$ cat src/rtl/usb_rw_pkg.sv
// Shared types and constants for the USB memory read/write sequencer.
package usb_rw_pkg;

    typedef enum logic [2:0] {
        IDLE,
        A_ISSUE,
        A_WAIT,
        D_ISSUE,
        D_WAIT,
        FINISH
    } rw_state_t;

    typedef enum logic {
        OP_READ,
        OP_WRITE
    } rw_op_t;

    localparam logic [3:0] ADDR_ENDP_DEF = 4'd4;
    localparam logic [3:0] DATA_ENDP_DEF = 4'd8;
    localparam int         ADDR_PAD_W    = 48;

endpackage

$ cat src/rtl/counter.sv
// Generic saturating-free up counter with synchronous clear (clear wins over increment).
// Latency: count updates on the clock edge after clr/inc.
// Backpressure: none; the caller bounds the count.
module counter #(
    parameter int W = 2
) (
    input  logic         clk,
    input  logic         rst_L,
    input  logic         clr,
    input  logic         inc,
    output logic [W-1:0] cnt
);

    always_ff @(posedge clk or negedge rst_L) begin
        if (!rst_L) begin
            cnt <= '0;
        end else if (clr) begin
            cnt <= '0;
        end else if (inc) begin
            cnt <= cnt + W'(1);
        end
    end

endmodule

$ cat src/rtl/usb_txn_tracker.sv
// One ProtocolFSM transaction: issue strobe, seen_busy tracking, completion/cancel detect.
// Latency: input_ready is registered, one cycle after the issue cycle that saw free.
// Backpressure: issue stalls while free is low; free before the FSM has gone busy is not completion.
module usb_txn_tracker (
    input  logic clk,
    input  logic rst_L,
    input  logic issue_en,
    input  logic wait_en,
    input  logic free,
    input  logic cancel,
    output logic fire,
    output logic input_ready,
    output logic txn_done,
    output logic txn_cancel
);

    logic seen_busy;

    assign fire       = issue_en && free;
    assign txn_done   = wait_en && free && seen_busy;
    assign txn_cancel = wait_en && cancel;

    always_ff @(posedge clk or negedge rst_L) begin
        if (!rst_L) begin
            input_ready <= 1'b0;
            seen_busy   <= 1'b0;
        end else begin
            input_ready <= fire;
            if (fire) begin
                seen_busy <= 1'b0;
            end else if (wait_en && !free) begin
                seen_busy <= 1'b1;
            end
        end
    end

endmodule

$ cat src/rtl/usb_rw_ctrl.sv
// Splits a memory read/write into an address OUT then a data IN/OUT; USB_RW_RETRY_EN adds whole-request retry.
// Latency: at least 6 cycles from acceptance to the done pulse.
// Backpressure: each issue waits for free; requests seen while busy are dropped, never queued.
module usb_rw_ctrl
    import usb_rw_pkg::*;
#(
    parameter logic [6:0] DEV_ADDR  = 7'd5,
    parameter logic [3:0] ADDR_ENDP = ADDR_ENDP_DEF,
    parameter logic [3:0] DATA_ENDP = DATA_ENDP_DEF
`ifdef USB_RW_RETRY_EN
    ,
    parameter int         MAX_RETRY = 2
`endif
) (
    input  logic        clk,
    input  logic        rst_L,
    input  logic        req_read,
    input  logic        req_write,
    input  logic [15:0] mem_addr,
    input  logic [63:0] wr_data,
    output logic        busy,
    output logic        done,
    output logic        success,
    output logic [63:0] rd_data,
    output logic        send_in,
    output logic        input_ready,
    output logic [63:0] proto_data,
    output logic [6:0]  proto_addr,
    output logic [3:0]  proto_endp,
    output logic        got_result,
    input  logic        free,
    input  logic        cancel,
    input  logic        recv_ready,
    input  logic [63:0] data_recv
);

    rw_state_t   state, state_n;
    rw_op_t      op;
    logic [15:0] addr_q;
    logic [63:0] wdat_q;
    logic        got_data, success_q;
    logic        issue_en, wait_en, fire, txn_done, txn_cancel;
    logic        accept, finish_ok, finish_fail, restart, retry_ok;
    logic        capture, have_data;

    assign issue_en  = (state == A_ISSUE) || (state == D_ISSUE);
    assign wait_en   = (state == A_WAIT)  || (state == D_WAIT);
    assign capture   = (state == D_WAIT) && (op == OP_READ) && !got_data && recv_ready;
    assign have_data = got_data || capture;

    assign busy    = issue_en || wait_en;
    assign done    = (state == FINISH);
    assign success = done && success_q;

    usb_txn_tracker u_trk (
        .clk        (clk),
        .rst_L      (rst_L),
        .issue_en   (issue_en),
        .wait_en    (wait_en),
        .free       (free),
        .cancel     (cancel),
        .fire       (fire),
        .input_ready(input_ready),
        .txn_done   (txn_done),
        .txn_cancel (txn_cancel)
    );

`ifdef USB_RW_RETRY_EN
    localparam int RETRY_W = (MAX_RETRY < 1) ? 1 : $clog2(MAX_RETRY + 1);
    logic [RETRY_W-1:0] retry_cnt;

    counter #(.W(RETRY_W)) u_retry_cnt (
        .clk  (clk),
        .rst_L(rst_L),
        .clr  (accept),
        .inc  (restart),
        .cnt  (retry_cnt)
    );

    assign retry_ok = (retry_cnt < RETRY_W'(MAX_RETRY));
`else
    assign retry_ok = 1'b0;
`endif

    always_ff @(posedge clk or negedge rst_L) begin
        if (!rst_L) begin
            state <= IDLE;
        end else begin
            state <= state_n;
        end
    end

    always_comb begin
        state_n     = state;
        accept      = 1'b0;
        finish_ok   = 1'b0;
        finish_fail = 1'b0;
        restart     = 1'b0;
        unique case (state)
            IDLE: begin
                if (req_read || req_write) begin
                    accept  = 1'b1;
                    state_n = A_ISSUE;
                end
            end
            A_ISSUE: if (fire) state_n = A_WAIT;
            D_ISSUE: if (fire) state_n = D_WAIT;
            A_WAIT, D_WAIT: begin
                // Cancel outranks a coincident free so a dropped transaction never looks complete.
                if (txn_cancel) begin
                    if (retry_ok) begin
                        restart = 1'b1;
                        state_n = A_ISSUE;
                    end else begin
                        finish_fail = 1'b1;
                        state_n     = FINISH;
                    end
                end else if (txn_done) begin
                    if (state == A_WAIT) begin
                        state_n = D_ISSUE;
                    end else begin
                        finish_ok   = (op == OP_WRITE) || have_data;
                        finish_fail = (op == OP_READ) && !have_data;
                        state_n     = FINISH;
                    end
                end
            end
            FINISH:  state_n = IDLE;
            default: state_n = IDLE;
        endcase
    end

    always_ff @(posedge clk or negedge rst_L) begin
        if (!rst_L) begin
            op         <= OP_READ;
            addr_q     <= '0;
            wdat_q     <= '0;
            got_data   <= 1'b0;
            success_q  <= 1'b0;
            got_result <= 1'b0;
            rd_data    <= '0;
            send_in    <= 1'b0;
            proto_data <= '0;
            proto_addr <= DEV_ADDR;
            proto_endp <= ADDR_ENDP;
        end else begin
            got_result <= capture;
            if (accept) begin
                op        <= req_read ? OP_READ : OP_WRITE;
                addr_q    <= mem_addr;
                wdat_q    <= wr_data;
                got_data  <= 1'b0;
                success_q <= 1'b0;
            end
            if (capture) begin
                rd_data  <= data_recv;
                got_data <= 1'b1;
            end
            if (finish_ok || finish_fail) begin
                success_q <= finish_ok;
            end
            // Mux controls only move on an issue, so they stay put for the whole transaction.
            if (fire) begin
                proto_addr <= DEV_ADDR;
                if (state == A_ISSUE) begin
                    send_in    <= 1'b0;
                    proto_endp <= ADDR_ENDP;
                    proto_data <= {{ADDR_PAD_W{1'b0}}, addr_q};
                end else begin
                    send_in    <= (op == OP_READ);
                    proto_endp <= DATA_ENDP;
                    if (op == OP_WRITE) begin
                        proto_data <= wdat_q;
                    end
                end
            end
        end
    end

endmodule

$ cat config.mk
export PLATFORM = ihp-sg13g2
export DESIGN_NAME = usb_rw_ctrl
export DESIGN_NICKNAME = d
export VERILOG_FILES = /design/src/rtl/usb_rw_pkg.sv /design/src/rtl/counter.sv /design/src/rtl/usb_txn_tracker.sv /design/src/rtl/usb_rw_ctrl.sv
export SDC_FILE = /design/constraint.sdc
export NUM_CORES = 1
export LEC_CHECK = 0
export ABC_AREA = 0
export BUFFER_PORTS_ARGS = -buffer_cell sg13g2_buf_4
export CORE_ASPECT_RATIO = 1.4
export CORE_MARGIN = 24
export CORE_UTILIZATION = 47
export DETAILED_ROUTE_END_ITERATION = 8
export PLACE_DENSITY = 0.78
export SYNTH_ARGS = -nofsm -noshare
export SYNTH_HDL_FRONTEND = slang
export SYNTH_SLANG_ARGS = --single-unit
$ cat constraint.sdc
create_clock -name clk -period 1.1 [get_ports clk]
set_input_delay 0.22 -clock clk [delete_from_list [all_inputs] [get_ports clk]]
set_output_delay 0.22 -clock clk [all_outputs]
set_load 0.02 [all_outputs]
$ cat ihp-sg13g2_excerpts/config.mk
# Some lines of ihp-sg13g2/config.mk
# A value set with ?= is a default, which the design's own settings replace.
export DONT_USE_CELLS += \
sg13g2_lgcp_1 \
sg13g2_sighold \
sg13g2_slgcp_1 \
sg13g2_dfrbp_2
export IO_PLACER_V ?= Metal2
export IO_PLACER_H ?= Metal3
export CORE_MARGIN ?= 17.5
export PLACE_DENSITY ?= 0.65
export MIN_ROUTING_LAYER    ?= Metal2
export MAX_ROUTING_LAYER    ?= Metal5
$ cat ihp-sg13g2_excerpts/tech.lef
# Some lines of ihp-sg13g2/lef/sg13g2_tech.lef
LAYER Metal2
  TYPE ROUTING ;
  DIRECTION VERTICAL ;
  PITCH 0.48 ;
  WIDTH 0.20 ;
END Metal2
LAYER Metal3
  TYPE ROUTING ;
  DIRECTION HORIZONTAL ;
  PITCH 0.42 ;
  WIDTH 0.20 ;
END Metal3
LAYER Metal4
  TYPE ROUTING ;
  DIRECTION VERTICAL ;
  PITCH 0.48 ;
  WIDTH 0.20 ;
END Metal4
LAYER Metal5
  TYPE ROUTING ;
  DIRECTION HORIZONTAL ;
  PITCH 0.42 ;
  WIDTH 0.20 ;
END Metal5
# Some lines of ihp-sg13g2/lef/sg13g2_stdcell.lef
SITE CoreSite
  CLASS CORE ;
  SIZE 0.48 BY 3.78 ;
END CoreSite
$ cat ihp-sg13g2_excerpts/setRC.tcl
# Some lines of ihp-sg13g2/setRC.tcl
# Resistance in kohm and capacitance in pF, per um of wire. Final timing uses extracted values instead.
set_layer_rc -layer Metal2 -resistance 2.53519E-03 -capacitance 1.69121E-04
set_layer_rc -layer Metal3 -resistance 1.54329E-03 -capacitance 1.82832E-04
set_layer_rc -layer Metal4 -resistance 6.31424E-04 -capacitance 1.66454E-04
set_layer_rc -layer Metal5 -resistance 6.84051E-04 -capacitance 8.57431E-05
set_wire_rc -signal -resistance 2.07259E-03 -capacitance 1.73072E-04
set_wire_rc -clock -resistance 2.48603E-03 -capacitance 1.44812E-04
$ cat ihp-sg13g2_excerpts/cells.lib
/* Parts of the Liberty data used for synthesis and timing (excerpt, values as in the source).
   Cells: for some kinds of gate, the type with the most instances after synthesis. Some cells of
   the worst setup path after layout are included. Some of that path's arcs have their delay table,
   with only the index points near the path's slews and loads. Of an arc's conditions, only those
   that set its delay on the path are kept. The other tables are samples, cut to their first index
   points. Other cells, attributes and tables are omitted. */
/* ihp-sg13g2/lib/sg13g2_stdcell_typ_1p20V_25C.lib */
library (sg13g2_stdcell_typ_1p20V_25C) {
  delay_model : table_lookup;
  capacitive_load_unit (1,pf);
  leakage_power_unit : "1pW";
  time_unit : "1ns";
  voltage_unit : "1V";
  nom_temperature : 25;
  nom_voltage : 1.2;
  operating_conditions (sg13g2_stdcell_typ_1p20V_25C) {
    process : 1;
    temperature : 25;
    voltage : 1.2;
  }
  lu_table_template (TIMING_DELAY_7x7ds1) {
    variable_1 : input_net_transition;
    variable_2 : total_output_net_capacitance;
  }
  power_lut_template (passive_POWER_7x1ds1) {
    variable_1 : input_transition_time;
  }
  cell (sg13g2_buf_1) {
    area : 7.2576;
    pin (X) {
      direction : "output";
      function : "A";
      timing () {
        related_pin : "A";
        timing_sense : positive_unate;
        timing_type : combinational;
        cell_fall (TIMING_DELAY_7x7ds1) {
          index_1 ("0.0186, 0.0966");
          index_2 ("0.001, 0.0234, 0.039");
          values ( \
            "0.0526983, 0.107891, 0.142774", \
            "0.0854813, 0.142136, 0.177085" \
          );
        }
      }
    }
    pin (A) {
      direction : "input";
      capacitance : 0.00226339;
    }
  }
  cell (sg13g2_buf_2) {
    area : 9.072;
    pin (X) {
      direction : "output";
      function : "A";
      timing () {
        related_pin : "A";
        timing_sense : positive_unate;
        timing_type : combinational;
        cell_rise (TIMING_DELAY_7x7ds1) {
          index_1 ("0.0186, 0.0966, 0.174");
          index_2 ("0.001, 0.0468");
          values ( \
            "0.0560683, 0.126202", \
            "0.0935084, 0.164723", \
            "0.117733, 0.190429" \
          );
        }
      }
    }
    pin (A) {
      direction : "input";
      capacitance : 0.00261926;
    }
  }
  cell (sg13g2_buf_4) {
    area : 14.5152;
    pin (X) {
      direction : "output";
      function : "A";
      timing () {
        related_pin : "A";
        timing_sense : positive_unate;
        timing_type : combinational;
        cell_rise (TIMING_DELAY_7x7ds1) {
          index_1 ("0.0186, 0.0966");
          index_2 ("0.001, 0.0936, 0.156");
          values ( \
            "0.0708627, 0.146472, 0.190494", \
            "0.112562, 0.189354, 0.233147" \
          );
        }
      }
    }
    pin (A) {
      direction : "input";
      capacitance : 0.00370215;
    }
  }
  cell (sg13g2_dfrbpq_1) {
    area : 48.9888;
    cell_leakage_power : 510.516;
    pin (Q) {
      direction : "output";
      function : "IQ";
    }
    pin (CLK) {
      direction : "input";
      capacitance : 0.00276968;
      internal_power () {
        rise_power (passive_POWER_7x1ds1) {
          index_1 ("0.0186, 0.0966");
          values ( \
            "0.0110468, 0.0106605" \
          );
        }
      }
    }
    pin (D) {
      direction : "input";
      capacitance : 0.00141962;
    }
    pin (RESET_B) {
      direction : "input";
      capacitance : 0.00508666;
    }
    ff (IQ,IQN) {
      clear : "RESET_B'";
      clocked_on : "CLK";
      next_state : "D";
    }
  }
  cell (sg13g2_dfrbpq_2) {
    area : 50.8032;
    pin (Q) {
      direction : "output";
      function : "IQ";
      timing () {
        related_pin : "CLK";
        timing_sense : non_unate;
        timing_type : rising_edge;
        cell_fall (TIMING_DELAY_7x7ds1) {
          index_1 ("0.0186, 0.0966");
          index_2 ("0.001, 0.0468");
          values ( \
            "0.166796, 0.229169", \
            "0.204373, 0.266674" \
          );
        }
      }
    }
    pin (CLK) {
      direction : "input";
      capacitance : 0.00277906;
    }
    pin (D) {
      direction : "input";
      capacitance : 0.00142328;
    }
    pin (RESET_B) {
      direction : "input";
      capacitance : 0.00513072;
    }
    ff (IQ,IQN) {
      clear : "RESET_B'";
      clocked_on : "CLK";
      next_state : "D";
    }
  }
  cell (sg13g2_mux2_1) {
    area : 18.144;
    cell_leakage_power : 246.339;
    pin (X) {
      direction : "output";
      function : "(!S*A0)+(S*A1)";
    }
    pin (A0) {
      direction : "input";
      capacitance : 0.00278055;
    }
    pin (A1) {
      direction : "input";
      capacitance : 0.00288461;
    }
    pin (S) {
      direction : "input";
      capacitance : 0.00505031;
    }
  }
  cell (sg13g2_nor2_2) {
    area : 10.8864;
    pin (Y) {
      direction : "output";
      function : "!(A+B)";
      timing () {
        related_pin : "B";
        timing_sense : negative_unate;
        timing_type : combinational;
        cell_rise (TIMING_DELAY_7x7ds1) {
          index_1 ("0.0186, 0.0966");
          index_2 ("0.001, 0.0234, 0.039");
          values ( \
            "0.0310609, 0.0993172, 0.144975", \
            "0.0515849, 0.133242, 0.179925" \
          );
        }
      }
    }
    pin (A) {
      direction : "input";
      capacitance : 0.00580332;
    }
    pin (B) {
      direction : "input";
      capacitance : 0.00560432;
    }
  }
  cell (sg13g2_nor2b_1) {
    area : 9.072;
    cell_leakage_power : 130.258;
    pin (Y) {
      direction : "output";
      function : "!(A+!B_N)";
    }
    pin (A) {
      direction : "input";
      capacitance : 0.00292348;
    }
    pin (B_N) {
      direction : "input";
      capacitance : 0.00226593;
    }
  }
  cell (sg13g2_xnor2_1) {
    area : 14.5152;
    pin (Y) {
      direction : "output";
      function : "!(A^B)";
      timing () {
        related_pin : "B";
        timing_sense : positive_unate;
        timing_type : combinational;
        when : "A";
        cell_rise (TIMING_DELAY_7x7ds1) {
          index_1 ("0.0186, 0.0966");
          index_2 ("0.001, 0.0234, 0.039");
          values ( \
            "0.0680719, 0.134896, 0.177704", \
            "0.100331, 0.168662, 0.211868" \
          );
        }
      }
    }
    pin (A) {
      direction : "input";
      capacitance : 0.00562179;
    }
    pin (B) {
      direction : "input";
      capacitance : 0.00508831;
    }
  }
}
# --- Use of the excerpt's cells after synthesis ---
synth_cell_usage:
  columns: ["lib_cell", "n", "total_area_um2"]
  rows:
  - ["dfrbpq_1", 220, 10777.5]
  - ["mux2_1", 176, 3193.3]
  - ["nor2b_1", 50, 453.6]
  - ["buf_1", 12, 87.1]
  - ["buf_4", 7, 101.6]
  - ["buf_2", 6, 54.4]
  - ["nor2_2", 2, 21.8]
  - ["xnor2_1", 1, 14.5]
  - ["types not in the excerpt (24)", 120, 1823.5]
  - ["total", 594, 16527.4]

# --- Slew, load and delay along the final worst setup path ---
# Loads are pin plus wire capacitance. Wire resistance can move a delay away from a plain table lookup.
layout_path_start:
  path_type: "register to output"
  launch_clock_arrival_ns: 0.2920
layout_arcs:
  columns: ["lib_cell", "pins", "edges", "wire_delay_in_ns", "input_transition_ns", "fanout", "output_load_pF", "arc_delay_ns"]
  rows:
  - ["dfrbpq_2", "CLK->Q", "rise->fall", 0.0000, 0.0262, 3, 0.0168, 0.1918]
  - ["buf_1", "A->X", "fall->fall", 0.0001, 0.0385, 1, 0.0060, 0.0734]
  - ["nor2_2", "B->Y", "fall->rise", 0.0000, 0.0284, 2, 0.0100, 0.0618]
  - ["buf_2", "A->X", "rise->rise", 0.0001, 0.0586, 2, 0.0094, 0.0882]
  - ["xnor2_1", "B->Y", "rise->rise", 0.0001, 0.0318, 1, 0.0067, 0.0905]
  - ["buf_4", "A->X", "rise->rise", 0.0001, 0.0836, 1, 0.0339, 0.1325]
layout_capture:
  arrival_ns: 0.9316
  required_time_ns: 0.8800
  setup_slack_ns: -0.0516

==> results.tsv <==
stage	metric	value	unit
logic_synthesis	synth_top_area_frac	0.6521	
pwr	p_comb_frac	0.310	
floorplan	die_w	206.5	um
sta	period_needed	1.152	ns
grt	track_usage	0.08019	
finish	nets	1165	
grt	grt_max_degree	9	
sta	whs	0.08356	ns
grt	overflow	0	
floorplan	core_area	0.03473	sq mm
pwr	total_power	34.35	mW
routing	drt_wl_total	35770	um
cts	numCtsBuffers	33	
place	place_congestion	0.6292	
floorplan	die_area	0.05573	sq mm
logic_synthesis	synth.distinct_cells	32	
sta	rsz0062_at_grt	yes	
critical_path	reg2reg_from	state[0]	
sta	drv_fanout	0	
logic_synthesis	synth-seq-cells	220	
sta	tns	-0.2922	ns
critical_path	critPathArrivalTime	0.93	ns
finish	layout_commonest_cell	buf_4	
run_status	violations	negative setup slack	
cts	htreeDepth	2	
cts	path_clk_slew	0.03	ns
routing	via_per_inst	5.501	
critical_path	critical_path.endpoint	busy	
routing	drtAntennaViolNets	0	
sta	fin_worst_skew	0.009884	ns
sta	drv_slew	0	
pwr	seqPwrFrac	0.511	
critical_path	crit_fanout	3	
sta	hold_viol	0	
finish	n_antenna_cell	0	
floorplan	floorplan.initialDensity	0.4759	
place	port_buffers	286	
logic_synthesis	syn_area	0.01653	sq mm
critical_path	critPathLaunch	state[1]	
finish	syn_to_final_growth	41.73	%
grt	antenna_found_initial	0	
cts	worstSkewPairLatency	0.29	ns
routing	drc	0	
floorplan	fp-row-count	58	
logic_synthesis	yosysSeqAreaShare	0.6521	
sta	worst_pin_slew	0.2242	ns
cts	cts_root_buffer	buf_8	
critical_path	setup.worst_path.end_class	output port	
cts	clkSinkCount	220	
sta	fmax	0.8684	GHz
logic_synthesis	synth_area_leaders	dfrbpq_1, mux2_1, a21o_1, buf_16, nor2b_1	
critical_path	critPathKind	reg -> out	
pwr	power_switching	7.666	mW
logic_synthesis	ys_warn_count	1	
critical_path	r2r_cells	6	
place	hpwlAfterDp	28540	um
routing	via_count	5573	
floorplan	io_pins	296	
sta	setup_ws	-0.05160	ns
pwr	max-vdd-ir-drop	0.01389	V
grt	grt_first_pass_wirelength	50030	um
cts	clock_path_buffers	3	
logic_synthesis	synthCells	594	
sta	setup_viol	41	
sta	post-route-period-util	1.047	
run_status	status	finished, violations left	
run	max-cap-violations	0	
cts	cts_tree	built	
pwr	pwr-share-clk	0.180	
routing	firstDrtPassIters	4	
critical_path	rr_endpoint	proto_data[13]	
pwr	internal_power	26.69	mW
finish	layout_common_cells	buf_4, dfrbpq_1, mux2_1	
logic_synthesis	yosysTopAreaCell	dfrbpq_1	
routing	drtIter0Drc	185	
sta	relSlewSlack	0.9106	
finish	drive_gt1_frac	0.4136	
pwr	leakage	970.5	nW
finish	fillerInstances	1430	
routing	post_drt_wl_per_cell	35.31	um
critical_path	r2r_slack	-0.02	ns
worst_hold_path	hold_class	in -> reg	
pwr	power_density	1467	mW/mm^2
logic_synthesis	synth_area_per_cell	27.82	sq um
pwr	p_sw_frac	0.2232	
floorplan	n_tap_cell	0	
grt	grt_pass1_vias	6289	
floorplan	die_h	269.9	um
critical_path	crit_path_start_kind	register	
critical_path	required	0.88	ns
## kinds of logic (layout without fill, tap and decap cells)
logic type	count (synthesis)	count (layout)	synth area share
AOI/OAI and AO/OA	62	62	0.04457
xor gates and xnor gates	2	2	0.001757
buffers and inverters	51	463	0.06126
DFF	220	220	0.6521
muxes	177	177	0.1944
other	2	9	0.0008783
and+or+nand+nor	80	80	0.04501
## state kept, by name, indices dropped and copies added, names as in the netlist
signal and count:
success_q 1, u_trk.input_ready 1, proto_data 64, addr_q 16
u_trk.seen_busy 1, rd_data 64, op 1, send_in 1
proto_endp 2, got_data 1, got_result 1, wdat_q 64
state 3
## per-stage QoR
step                utilization  instances  cell area, sq um  worst slack [ns]
floorplan                     -        601             16580           0.02591
global placement         0.6090        955             21150          -0.06960
detailed placement       0.6090        955             21150          -0.08367
CTS                      0.6556        997             22770          -0.09185
global route             0.6745       1013             23420           -0.1296
finish                   0.6745       1013             23420          -0.05160
## final cells by class
class | instances | area, sq um | area share
multi-input combinational | 321 | 4736 | 0.2022
clock buffer | 33 | 1388 | 0.05926
tie | 9 | 65.32 | 0.002789
inverter | 7 | 50.80 | 0.002169
sequential | 220 | 10780 | 0.4603
clock inverter | 1 | 10.89 | 0.0004648
timing repair buffer | 422 | 6390 | 0.2728
## worst max-delay path, stage by stage (launching register included)
cell and delay, ns:
dfrbpq_2 0.19, buf_1 0.07, nor2_2 0.06, buf_2 0.09, xnor2_1 0.09, buf_4 0.13
## timing repair
action                     CTS  global route
setup buffers                8            18
setup endpoints to repair   38           180
cloned                       0             0
resized for setup           29            58
pin swaps                    3             6
hold buffers                 0             0
## synth_stat cells, drive strengths merged
library cell	number
nor3	5
xor2	1
nor2	7
o21ai	7
mux2	177
nand2	4
nor2b	51
tiehi	1
inv	7
xnor2	1
nand2b	1
nand3b	1
a21oi	7
nand4	2
dfrbpq	220
a21o	48
buf	44
and2	5
and3	2
or2	1
tielo	1
nor4	1
## layer usage
| metal | part of all wire | global-route usage | wire (um) |
|---|---|---|---|
| Metal5 | 0 | 0 | 0 |
| Metal4 | 0.0050 | 0 | 179 |
| Metal3 | 0.47 | 0.1327 | 16640 |
| Metal2 | 0.53 | 0.1936 | 18950 |
## worst min path at each step
| stage | from | endpoint | slack, ns | cells after the start |
|---|---|---|---|---|
| 5_1_grt | req_read | op | 0.07 | 2 |
| 6_report | req_read | op | 0.08 | 2 |
| 3_3_place_gp | wdat_q[63] | proto_data[63] | 0.29 | 2 |
| 2_1_floorplan | wdat_q[63] | proto_data[63] | 0.27 | 2 |
| 4_1_cts | req_read | op | 0.07 | 2 |
| 3_5_place_dp | send_in | send_in | 0.30 | 2 |
## power by group through the flow
| stage | registers (mW) | clock network [mW] | logic [mW] |
|---|---|---|---|
| 2_1_floorplan | 18.4 | 0 | 4.89 |
| 3_5_place_dp | 17.6 | 0 | 10.0 |
| 4_1_cts | 17.6 | 6.24 | 10.3 |
| 5_1_grt | 17.9 | 6.50 | 11.3 |
| 6_report | 17.5 | 6.17 | 10.6 |
| 3_3_place_gp | 17.5 | 0 | 9.90 |
Note: power is estimated with default switching activity, not from simulation.
